==> src/rtl/imem_loader.sv <==
// rtl/imem_loader.sv - framed stream loader for the instruction ROM.
// Holds the core in reset until a length/data/checksum frame verifies.
module imem_loader #(
    parameter int DEPTH      = 1024,
    parameter int ADDR_WIDTH = 10
) (
    input  logic                  clk,
    input  logic                  reset,
    input  logic                  in_valid,
    input  logic [31:0]           in_data,
    output logic                  out_ready,
    input  logic                  in_reload,
    output logic                  out_imem_we,
    output logic [ADDR_WIDTH-1:0] out_imem_addr,
    output logic [31:0]           out_imem_data,
    output logic                  out_core_reset,
    output logic                  out_done,
    output logic                  out_error,
    output logic [ADDR_WIDTH:0]   out_words_loaded
);

    typedef enum logic [2:0] {
        S_LEN,
        S_DATA,
        S_CHECK,
        S_RUN,
        S_ERR
    } state_t;

    localparam logic [31:0] DEPTH_W = 32'(DEPTH);

    state_t                state;
    logic [ADDR_WIDTH:0]   len;
    logic [ADDR_WIDTH:0]   cnt;
    logic [31:0]           csum;
    logic                  xfer;

    assign out_ready = (state == S_LEN) || (state == S_DATA) || (state == S_CHECK);
    assign xfer      = in_valid && out_ready;

    always_ff @(posedge clk) begin
        if (reset) begin
            state            <= S_LEN;
            len              <= '0;
            cnt              <= '0;
            csum             <= '0;
            out_imem_we      <= 1'b0;
            out_imem_addr    <= '0;
            out_imem_data    <= '0;
            out_core_reset   <= 1'b1;
            out_done         <= 1'b0;
            out_error        <= 1'b0;
            out_words_loaded <= '0;
        end else begin
            out_imem_we <= 1'b0;
            // A reload wins over any transfer presented in the same cycle.
            if (in_reload) begin
                if (state != S_LEN) begin
                    state            <= S_LEN;
                    out_core_reset   <= 1'b1;
                    out_done         <= 1'b0;
                    out_error        <= 1'b0;
                    out_words_loaded <= '0;
                end
            end else begin
                case (state)
                    S_LEN: begin
                        if (xfer) begin
                            if (in_data == 32'd0 || in_data > DEPTH_W) begin
                                state     <= S_ERR;
                                out_error <= 1'b1;
                            end else begin
                                len              <= in_data[ADDR_WIDTH:0];
                                cnt              <= '0;
                                csum             <= '0;
                                out_words_loaded <= '0;
                                state            <= S_DATA;
                            end
                        end
                    end
                    S_DATA: begin
                        if (xfer) begin
                            out_imem_we      <= 1'b1;
                            out_imem_addr    <= cnt[ADDR_WIDTH-1:0];
                            out_imem_data    <= in_data;
                            csum             <= csum ^ in_data;
                            cnt              <= cnt + 1'b1;
                            out_words_loaded <= cnt + 1'b1;
                            if (cnt == len - 1'b1) state <= S_CHECK;
                        end
                    end
                    S_CHECK: begin
                        if (xfer) begin
                            if (in_data == csum) begin
                                state          <= S_RUN;
                                out_core_reset <= 1'b0;
                                out_done       <= 1'b1;
                            end else begin
                                state     <= S_ERR;
                                out_error <= 1'b1;
                            end
                        end
                    end
                    default: ;
                endcase
            end
        end
    end

endmodule

==> config.mk <==
export PLATFORM = ihp-sg13g2
export DESIGN_NAME = imem_loader
export DESIGN_NICKNAME = d
export VERILOG_FILES = /design/src/rtl/imem_loader.sv
export SDC_FILE = /design/constraint.sdc
export NUM_CORES = 1
export LEC_CHECK = 0
export ABC_CLOCK_PERIOD_IN_PS = 1600
export BUFFER_PORTS_ARGS = -buffer_cell sg13g2_buf_2
export CAP_MARGIN = 25
export CORE_ASPECT_RATIO = 2
export CORE_MARGIN = 20
export CORE_UTILIZATION = 28
export CTS_CLUSTER_SIZE = 7
export DETAILED_ROUTE_END_ITERATION = 6
export GPL_TIMING_DRIVEN = 0
export PLACE_DENSITY = 0.55
export SYNTH_ARGS = -nofsm -noshare
export SYNTH_HDL_FRONTEND = slang
export SYNTH_SLANG_ARGS = --single-unit
==> constraint.sdc <==
create_clock -name clk -period 1.6 [get_ports clk]
set_input_delay 0.16 -clock clk [delete_from_list [all_inputs] [get_ports clk]]
set_output_delay 0.16 -clock clk [all_outputs]
set_load 0.01 [all_outputs]
==> results.py, run 1 <==
metrics = {
    "run_status": {
        "status": "finished with violations",
        "violations": "fanout limit, setup timing",
    },
    "power_and_ir_drop": {
        "vdd_drop_max_uv": 9180,
        "seq_power_share_pct": 38.0,
        "p_int_uw": 8550,
        "p_clk_share_pct": 57.2,
        "combPwrFrac_pct": 4.7,
        "p_switching_uw": 1820,
        "power_leakage_uw": 1.59,
        "swShare_pct": 17.6,
        "power.density_mw_per_mm2": 648,
    },
    "yosys": {
        "yosysUniqueCellTypes": 36,
        "synth.area.top_cells": "dfrbpq_1 (49%), nand2_1 (7.5%), a21oi_1 (7.4%)",
        "syn_inst": 715,
        "yosysSeqAreaShare_pct": 48.9,
        "yosysTopAreaCell": "dfrbpq_1",
        "synthMostInstantiatedCell": "nand2_1",
        "ys_top_cells_by_count": "nand2_1 (118), dfrbpq_1 (114), a21oi_1 (93)",
        "synthFlopType": "dfrbpq_1",
        "synth_top_area_share_pct": 48.9,
        "syn-cell-area_mm2": 0.0114,
        "yosys_warnings": 1,
        "yosys_register_bits": 114,
        "avgSynthCellArea_um2": 16.0,
    },
    "timing": {
        "max_freq_ghz": 0.617,
        "worst_pin_slew_ns": 0.282,
        "skew_ns": 0.0435,
        "setup_viol": 1,
        "finalMaxSlewViolations": 0,
        "slew_headroom_pct": 88.8,
        "period_needed_ns": 1.62,
        "fanout_violations": 1,
        "grt_setup_unrepaired": "true",
        "post-route-period-util_pct": 101,
        "fin_ws_ns": -0.0210,
        "whs_ns": 0.0802,
        "hold_viol_final": 0,
    },
    "drt": {
        "drcViolationCount": 0,
        "viasPerCell": 5.79,
        "drt.antenna.violating_nets": 0,
        "wl_metal2_mm": 18.6,
        "vias": 5966,
        "drt-initial-drc-count": 364,
        "dr_wl_metal4_mm": 1.23,
        "wl_metal3_mm": 11.5,
        "dr.pass1.iters": 4,
        "routed_wl_mm": 31.3,
        "post_drt_wl_per_cell_um": 30.4,
    },
    "worst_setup_path": {
        "slowest_delay_ns": 0.20,
        "startpoint_type": "primary input",
        "arrival_ns": 1.77,
        "endpoint_kind": "flip-flop",
        "worstPathCellList": "buf_2 -> nor4_1 -> nand2_2 -> nor3_2 -> a21oi_2 -> buf_8 -> buf_2 -> nor2_2 -> buf_4 -> buf_2 -> buf_8 -> buf_4 -> a221oi_1",
        "slowest_stage": "nor4_1",
        "cpMostUsedCell": "buf_2",
        "crit_buf_inv": 7,
        "crit_type": "in -> reg",
        "cp.required_ns": 1.75,
        "worst-path-max-fanout": 8,
        "r2r_slack_ns": 0.07,
        "critPathTopFamily": "buffers and inverters",
    },
    "floorplan": {
        "core_mm2": 0.0399,
        "dieArea_mm2": 0.0595,
        "fp.dieW_um": 183,
        "initial_core_util_pct": 28.6,
        "num_io_pins": 94,
        "taps": 0,
        "rows": 74,
        "die_h_um": 326,
    },
    "run": {
        "maxCapViolations": 0,
    },
    "clock_network": {
        "htreeDepth": 5,
        "cts.reportedPaths.clkPinSlew_ns": 0.02,
        "cts_tree": "built",
        "cts_buffers": 49,
        "clock_path_buffers": 3,
        "clock_sinks": 114,
        "root_buffer": "buf_16",
        "clk_latency_ns": 0.31,
    },
    "finish": {
        "drive_gt1_share_pct": 19.8,
        "layout.area.seq_mm2": 0.00559,
        "fill_cells": 2545,
        "multi_input_area_mm2": 0.00511,
        "area_growth_syn_to_layout_pct": 40.1,
        "n_antenna_cell": 0,
        "fin_nets": 1055,
        "fin_cells": 1031,
    },
    "global_routing": {
        "grtUsageTotal_pct": 6.97,
        "antenna_found_initial": 0,
        "overflow": 0,
        "grt_pass1_wl_mm": 44.4,
        "grt_max_degree": 17,
        "grt_pass1_vias": 5721,
    },
    "placed_design": {
        "place.gp.congestion": 0.492,
        "hpwl_mm": 24.4,
        "io_buffers": 79,
        "dp.cells": 948,
    },
    "min_path": {
        "hold_path_class": "in -> reg",
    },
}
-- power by group through the flow --
stage	logic, uW	clock network [uW]	registers (uW)
2_1_floorplan	252	0	3960
3_3_place_gp	423	0	3960
3_5_place_dp	457	0	3960
4_1_cts	469	5980	3940
5_1_grt	548	6180	3940
6_report	492	5930	3940
-- sequential cells by signal (all words and copies together), names as in the netlist, 3 cells and up --
register / cells
out_words_loaded: 11
cnt: 11
len: 11
state: 3
out_imem_addr: 10
csum: 32
out_imem_data: 32
-- worst min-delay path: stages --
cell and delay (ns):
buf_8 0.07, a21oi_1 0.06, nor3_1 0.03
-- layer usage --
layer,global-route usage [%],vias to the layer above,share of wire (%)
Metal1,-,3062,-
Metal2,20.2,2756,59
Metal3,8.90,148,37
Metal4,0.112,0,3.9
Metal5,0,-,0
-- through the flow --
stage	setup WS (ns)	cell area, um2	setup TNS (ns)	util (%)	total power [uW]
finish	-0.0210	16000	-0.0210	40.1	10400
global placement	-0.0962	13000	-0.823	32.5	4390
CTS	0.00504	15700	0	39.4	10400
detailed placement	-0.764	13300	-22.72	33.2	4420
floorplan	0.216	12200	0	-	4220
global route	-0.00867	16000	-0.0221	40.1	10700
-- cells by family (layout without fill, tap and decap cells) --
| family | after synthesis | in the layout | share of synthesized area (%) |
|---|---|---|---|
| buf+inv | 93 | 296 | 6.83 |
| mux | 15 | 15 | 2.38 |
| simple gates | 281 | 281 | 21.6 |
| other cells | 1 | 114 | 0.0636 |
| xor+xnor | 53 | 53 | 6.74 |
| flops | 114 | 114 | 48.9 |
| compound gates | 158 | 158 | 13.4 |
-- layout by cell type (no fill, tap or decap), types with 16 or more instances in the layout --
master,count
dfrbpq_1,113
nand2_1,115
o21ai_1,43
nor2_1,16
tiehi,114
buf_4,19
xnor2_1,47
a21oi_1,92
buf_1,58
buf_16,49
inv_1,40
nor3_1,58
buf_2,113
-- final cells by class --
class                      instances  share of cell area, %
sequential                       114                   34.9
multi-input combinational        507                   31.9
timing repair buffer             143                   8.82
clock inverter                    14                  0.476
clock buffer                      49                   13.9
inverter                          26                  0.885
tie                              114                   5.17
buffer                            64                   3.90
-- worst paths after layout --
kind / start / to / depth (start not counted)
setup / recovery: in_data[29] / cnt[2]$_SDFFE_PP0P_ / 13
setup reg to reg: cnt[1]$_SDFFE_PP0P_ / cnt[10]$_SDFFE_PP0P_ / 10
hold reg to reg: out_words_loaded[0]$_SDFFE_PP0P_ / out_words_loaded[0]$_SDFFE_PP0P_ / 2
hold / removal: in_data[23] / csum[23]$_SDFFE_PP0P_ / 3
-- what timing repair did --
action,in CTS,in global routing
cloned,0,0
endpoints found under the setup margin,73,64
hold endpoints to repair,0,16
hold buffers,0,12
setup buffers,6,6
pin swaps,5,12
resized for setup,27,19
Power figures use the tool's default switching activity.
==> inputs of run 2 (changes only) <==
--- a/config.mk
+++ b/config.mk
@@ -7,14 +7,14 @@
 export LEC_CHECK = 0
 export ABC_CLOCK_PERIOD_IN_PS = 1600
 export BUFFER_PORTS_ARGS = -buffer_cell sg13g2_buf_2
-export CAP_MARGIN = 25
+export CAP_MARGIN = 20
 export CORE_ASPECT_RATIO = 2
 export CORE_MARGIN = 20
 export CORE_UTILIZATION = 28
 export CTS_CLUSTER_SIZE = 7
 export DETAILED_ROUTE_END_ITERATION = 6
 export GPL_TIMING_DRIVEN = 0
-export PLACE_DENSITY = 0.55
+export PLACE_DENSITY_LB_ADDON = 0.15
 export SYNTH_ARGS = -nofsm -noshare
 export SYNTH_HDL_FRONTEND = slang
 export SYNTH_SLANG_ARGS = --single-unit
==> constraint.sdc (replaced) <==
create_clock -name clk -period 1.6 [get_ports clk]
set_input_delay 0.32 -clock clk [delete_from_list [all_inputs] [get_ports clk]]
set_output_delay 0.32 -clock clk [all_outputs]
set_load 0.01 [all_outputs]
==> results.py, run 2 (synthesized netlist as in run 1, its figures left out) <==
metrics = {
    "clock_network": {
        "clk_latency_ns": 0.29,
        "clock_path_buffers": 3,
        "clock_sinks": 114,
        "cts_buffers": 49,
        "hold_buffers": 0,
        "cts_tree": "built",
        "htreeDepth": 5,
        "cts.reportedPaths.clkPinSlew_ns": 0.02,
        "root_buffer": "buf_16",
    },
    "placed_design": {
        "hpwl_mm": 24.4,
        "place.gp.congestion": 0.501,
        "io_buffers": 79,
        "dp_slack_ns": -0.884,
    },
    "finish": {
        "finish.utilization_pct": 39.9,
        "reg.largest.list": "csum (32), out_imem_data (32)",
        "drive_gt1_share_pct": 20.0,
        "n_antenna_cell": 0,
        "area_growth_syn_to_layout_pct": 39.3,
        "fin_nets": 1051,
        "final_cell_mix": "nand2_1 (115), dfrbpq_1 (114), tiehi (114)",
        "layout_commonest_cell": "nand2_1",
    },
    "power_and_ir_drop": {
        "power_leakage_uw": 1.59,
        "vdd_drop_max_uv": 14500,
        "finalPower_uw": 10400,
        "combPwrFrac_pct": 4.7,
        "seq_power_share_pct": 38.1,
        "swShare_pct": 17.5,
        "p_switching_uw": 1810,
        "p_clk_share_pct": 57.2,
        "power.density_mw_per_mm2": 651,
        "p_int_uw": 8540,
    },
    "global_routing": {
        "grtUsagemetal2_pct": 19.7,
        "grt_pass1_vias": 5825,
        "grt_pass1_wl_mm": 44.7,
        "antenna_found_initial": 0,
        "overflow": 0,
        "use_metal4_pct": 0.0372,
        "grt_max_degree": 17,
        "grtUsageTotal_pct": 7.01,
        "busiest_layer": "Metal2",
        "grt_use_metal3_pct": 9.42,
    },
    "timing": {
        "post-route-period-util_pct": 95.7,
        "slew_headroom_pct": 89.2,
        "worst_pin_slew_ns": 0.270,
        "setup_viol": 0,
        "fin_ws_ns": 0.0691,
        "whs_ns": 0.220,
        "max_freq_ghz": 0.653,
        "period_needed_ns": 1.53,
        "skew_ns": 0.00925,
        "finalMaxSlewViolations": 0,
        "hold_viol_final": 0,
        "fanout_violations": 1,
    },
    "floorplan": {
        "initial_core_util_pct": 28.6,
        "taps": 0,
        "num_io_pins": 94,
        "rows": 74,
        "fp.dieW_um": 183,
        "dieArea_mm2": 0.0595,
        "die_h_um": 326,
        "core_mm2": 0.0399,
    },
    "run_status": {
        "status": "finished with violations",
        "violations": "fanout limit",
    },
    "drt": {
        "dr.pass1.iters": 4,
        "post_drt_wl_per_cell_um": 29.8,
        "drcViolationCount": 0,
        "routed_wl_mm": 30.6,
        "drt.antenna.violating_nets": 0,
        "viasPerCell": 5.66,
        "drt-initial-drc-count": 274,
        "vias": 5813,
    },
    "worst_setup_path": {
        "startpoint_type": "primary input",
        "endpoint_kind": "flip-flop",
        "worst-path-max-fanout": 8,
        "slowest_stage": "nor4_1",
        "crit_type": "in -> reg",
        "cpMostUsedCell": "buf_8",
        "arrival_ns": 1.67,
        "critPathTopFamily": "buffers and inverters",
        "crit_buf_inv": 7,
        "slowest_delay_ns": 0.15,
        "worstPathCellList": "buf_2 -> nor4_1 -> nand3_1 -> xor2_1 -> buf_1 -> a21oi_2 -> buf_8 -> buf_8 -> nor2_2 -> buf_8 -> buf_8 -> buf_8 -> a221oi_1",
        "cp.required_ns": 1.74,
    },
    "run": {
        "maxCapViolations": 0,
    },
    "min_path": {
        "hold_path_class": "in -> reg",
    },
}
[run 2: cell type report]
class	count	area, um2
sequential	114	5580
timing repair buffer	139	1310
clock inverter	14	76.2
tie	114	827
buffer	64	633
clock buffer	49	2220
inverter	26	142
fill	2566	24000
multi-input combinational	507	5110
[run 2: worst reg2reg max path: cells and delay by family, from the launching register on]
family	cells	stage delay [ns]
compound gates	2	0.22
buf+inv	4	0.44
flops	1	0.18
simple gates	4	0.55
[run 2: timing repair]
item                       CTS  global route
cloned                       0             0
setup buffers               13             8
gates resized for setup     28            25
pin swaps                    8            13
setup endpoints to repair   82            63
[run 2: per-layer routing]
layer / wire, um / up-vias
Metal2: 18100 / 2654
Metal1: - / 3050
Metal3: 11700 / 109
Metal5: 0 / -
Metal4: 868 / 0
[run 2: power groups by stage]
| stage | clock network [uW] | logic, uW | registers, uW |
|---|---|---|---|
| 2_1_floorplan | 0 | 252 | 3960 |
| 3_3_place_gp | 0 | 425 | 3960 |
| 3_5_place_dp | 0 | 455 | 3960 |
| 4_1_cts | 5960 | 470 | 3940 |
| 5_1_grt | 6130 | 544 | 3940 |
| 6_report | 5920 | 489 | 3940 |
[run 2: metrics by stage]
step,setup TNS (ns),instances,cell area [um2]
floorplan,0,828,12200
global placement,-7.87,907,13000
detailed placement,-35.32,948,13300
CTS,0,1024,15800
global route,-0.0222,1027,15900
finish,0,1027,15900
[run 2: worst paths after layout]
path,start,cells after the start,end,slack [ns]
hold / removal,in_data[23],3,out_imem_data[23]$_SDFFE_PP0P_,0.22
setup reg to reg,cnt[1]$_SDFFE_PP0P_,10,cnt[10]$_SDFFE_PP0P_,0.08
setup / recovery,in_data[6],13,cnt[2]$_SDFFE_PP0P_,0.07
hold reg to reg,out_words_loaded[5]$_SDFFE_PP0P_,2,out_words_loaded[5]$_SDFFE_PP0P_,0.28
==> inputs of run 3 (changes only) <==
--- a/config.mk
+++ b/config.mk
@@ -5,9 +5,11 @@
 export SDC_FILE = /design/constraint.sdc
 export NUM_CORES = 1
 export LEC_CHECK = 0
-export ABC_CLOCK_PERIOD_IN_PS = 1600
+export ABC_CLOCK_PERIOD_IN_PS = 1500
 export BUFFER_PORTS_ARGS = -buffer_cell sg13g2_buf_2
 export CAP_MARGIN = 20
+export CELL_PAD_IN_SITES_DETAIL_PLACEMENT = 0
+export CELL_PAD_IN_SITES_GLOBAL_PLACEMENT = 1
 export CORE_ASPECT_RATIO = 2
 export CORE_MARGIN = 20
 export CORE_UTILIZATION = 28
==> constraint.sdc (replaced) <==
create_clock -name clk -period 1.5 [get_ports clk]
set_input_delay 0.3 -clock clk [delete_from_list [all_inputs] [get_ports clk]]
set_output_delay 0.3 -clock clk [all_outputs]
set_load 0.01 [all_outputs]
==> results.py, run 3 (synthesized netlist as in run 1, its figures left out) <==
metrics = {
    "run_status": {
        "status": "finished with violations",
        "violations": "fanout limit",
    },
    "min_path": {
        "whs_path_depth": 3,
        "hold_path_class": "in -> reg",
        "min_to": "out_imem_data[23]$_SDFFE_PP0P_",
        "min_from": "in_data[23]",
    },
    "worst_setup_path": {
        "endpoint_kind": "flip-flop",
        "arrival_ns": 1.60,
        "r2r_slack_ns": 0.06,
        "worst-path-max-fanout": 8,
        "startpoint_type": "flip-flop",
        "cp.required_ns": 1.66,
        "crit_type": "reg -> reg",
        "worstPathCellList": "buf_4 -> buf_8 -> and4_1 -> buf_8 -> and4_1 -> buf_8 -> nand3_1 -> o21ai_1 -> nand2_1 -> a21oi_2",
        "slowest_stage": "dfrbpq_1",
        "reg2reg_to": "cnt[10]$_SDFFE_PP0P_",
        "rr_worst_depth": 10,
        "cp.depth": 10,
        "r2r_start": "cnt[1]$_SDFFE_PP0P_",
        "crit_buf_inv": 4,
        "slowest_delay_ns": 0.17,
        "critPathTopFamily": "simple AND/OR/NAND/NOR gates",
        "cpMostUsedCell": "buf_8",
    },
    "drt": {
        "drt.antenna.violating_nets": 0,
        "drt-initial-drc-count": 280,
        "routed_wl_mm": 31.6,
        "post_drt_wl_per_cell_um": 30.4,
        "viasPerCell": 5.56,
        "vias": 5790,
        "drcViolationCount": 0,
        "dr.pass1.iters": 4,
    },
    "placed_design": {
        "hpwl_mm": 25.0,
        "place.gp.congestion": 0.495,
        "io_buffers": 79,
    },
    "run": {
        "maxCapViolations": 0,
    },
    "floorplan": {
        "num_io_pins": 94,
        "taps": 0,
        "dieArea_mm2": 0.0595,
        "die_h_um": 326,
        "core_mm2": 0.0399,
        "initial_core_util_pct": 28.6,
        "rows": 74,
        "fp.dieW_um": 183,
    },
    "power_and_ir_drop": {
        "vdd_drop_max_uv": 13500,
        "power.density_mw_per_mm2": 677,
        "power_leakage_uw": 1.57,
    },
    "timing": {
        "hold_viol_final": 0,
        "slew_headroom_pct": 89.0,
        "max_freq_ghz": 0.694,
        "finalMaxSlewViolations": 0,
        "skew_ns": 0.00465,
        "worst_pin_slew_ns": 0.277,
        "grt_setup_unrepaired": "true",
        "whs_ns": 0.210,
        "fanout_violations": 1,
        "post-route-period-util_pct": 96.1,
        "period_needed_ns": 1.44,
        "setup_viol": 0,
    },
    "finish": {
        "reg.largest.list": "csum (32), out_imem_data (32)",
        "n_antenna_cell": 0,
        "fill_cells": 2556,
        "drive_gt1_share_pct": 21.0,
        "final_cell_mix": "nand2_1 (114), tiehi (114), dfrbpq_1 (108)",
        "finish.utilization_pct": 41.0,
        "fin_nets": 1065,
        "area_growth_syn_to_layout_pct": 43.0,
    },
    "global_routing": {
        "overflow": 0,
        "grt_pass1_wl_mm": 46.2,
        "antenna_found_initial": 0,
        "grt_max_degree": 17,
        "grtUsageTotal_pct": 7.22,
        "grt_pass1_vias": 5982,
    },
    "clock_network": {
        "cts_tree": "built",
        "cts.reportedPaths.clkPinSlew_ns": 0.02,
        "hold_buffers": 0,
        "clk_latency_ns": 0.29,
        "clock_sinks": 114,
        "clock_path_buffers": 3,
        "root_buffer": "buf_16",
        "htreeDepth": 5,
        "cts_buffers": 49,
    },
}
[run 3: layer usage]
metal / track usage, % / vias up / routed length, um
Metal5: 0 / - / 0
Metal4: 0.387 / 0 / 826
Metal3: 9.50 / 88 / 11700
Metal2: 20.2 / 2625 / 19100
Metal1: - / 3077 / -
[run 3: how the worst max path moves through the flow]
stage,from,end,slack [ns]
6_report,cnt[1]$_SDFFE_PP0P_,cnt[10]$_SDFFE_PP0P_,0.06
5_1_grt,state[2]$_SDFFE_PP0P_,out_words_loaded[2]$_SDFFE_PP0P_,-0.02
4_1_cts,state[0]$_SDFFE_PP0P_,cnt[4]$_SDFFE_PP0P_,0.003
3_5_place_dp,in_data[24],cnt[2]$_SDFFE_PP0P_,-1.02
3_3_place_gp,in_data[6],len[9]$_SDFFE_PP0P_,-0.44
2_1_floorplan,in_data[0],len[2]$_SDFFE_PP0P_,0.01
[run 3: metrics by stage]
stage / instance area (um2) / setup TNS [ns] / std cells / worst slack [ns] / total power [uW]
2_1_floorplan: 12200 / 0 / 828 / 0.0117 / 4500
3_3_place_gp: 13000 / -19.20 / 907 / -0.443 / 4690
3_5_place_dp: 13300 / -46.97 / 948 / -1.02 / 4720
4_1_cts: 16000 / 0 / 1029 / 0.00274 / 11100
5_1_grt: 16300 / -0.0305 / 1041 / -0.0237 / 11400
6_report: 16300 / 0 / 1041 / 0.0587 / 11100
[run 3: report_power, final]
group / total [uW] / internal [uW] / switching [uW]
Clock: 6300 / 4750 / 1550
Sequential: 4210 / 4190 / 20.6
Combinational: 555 / 203 / 352
Total: 11100 / 9140 / 1920
[run 3: timing repair]
item,4_1_cts,5_1_grt
setup buffers,22,20
endpoints found under the hold margin,0,0
gates resized for setup,54,39
setup endpoints to repair,102,90
pin swaps,23,24
[run 3: cell type report]
| cell class | count | area, um2 | share of cell area, % |
|---|---|---|---|
| Inverter | 26 | 142 | 0.866 |
| Clock buffer | 49 | 2220 | 13.6 |
| Clock inverter | 14 | 76.2 | 0.467 |
| Multi-Input combinational cell | 507 | 5160 | 31.6 |
| Timing Repair Buffer | 158 | 1660 | 10.2 |
| Buffer | 59 | 648 | 3.97 |
| Tie cell | 114 | 827 | 5.06 |
| Sequential cell | 114 | 5600 | 34.3 |
[run 3: worst reg2reg max path: stages (launching register included)]
cell	delay, ns
dfrbpq_1	0.17
buf_4	0.10
buf_8	0.09
and4_1	0.17
buf_8	0.09
and4_1	0.17
buf_8	0.08
nand3_1	0.14
o21ai_1	0.13
nand2_1	0.09
a21oi_2	0.08
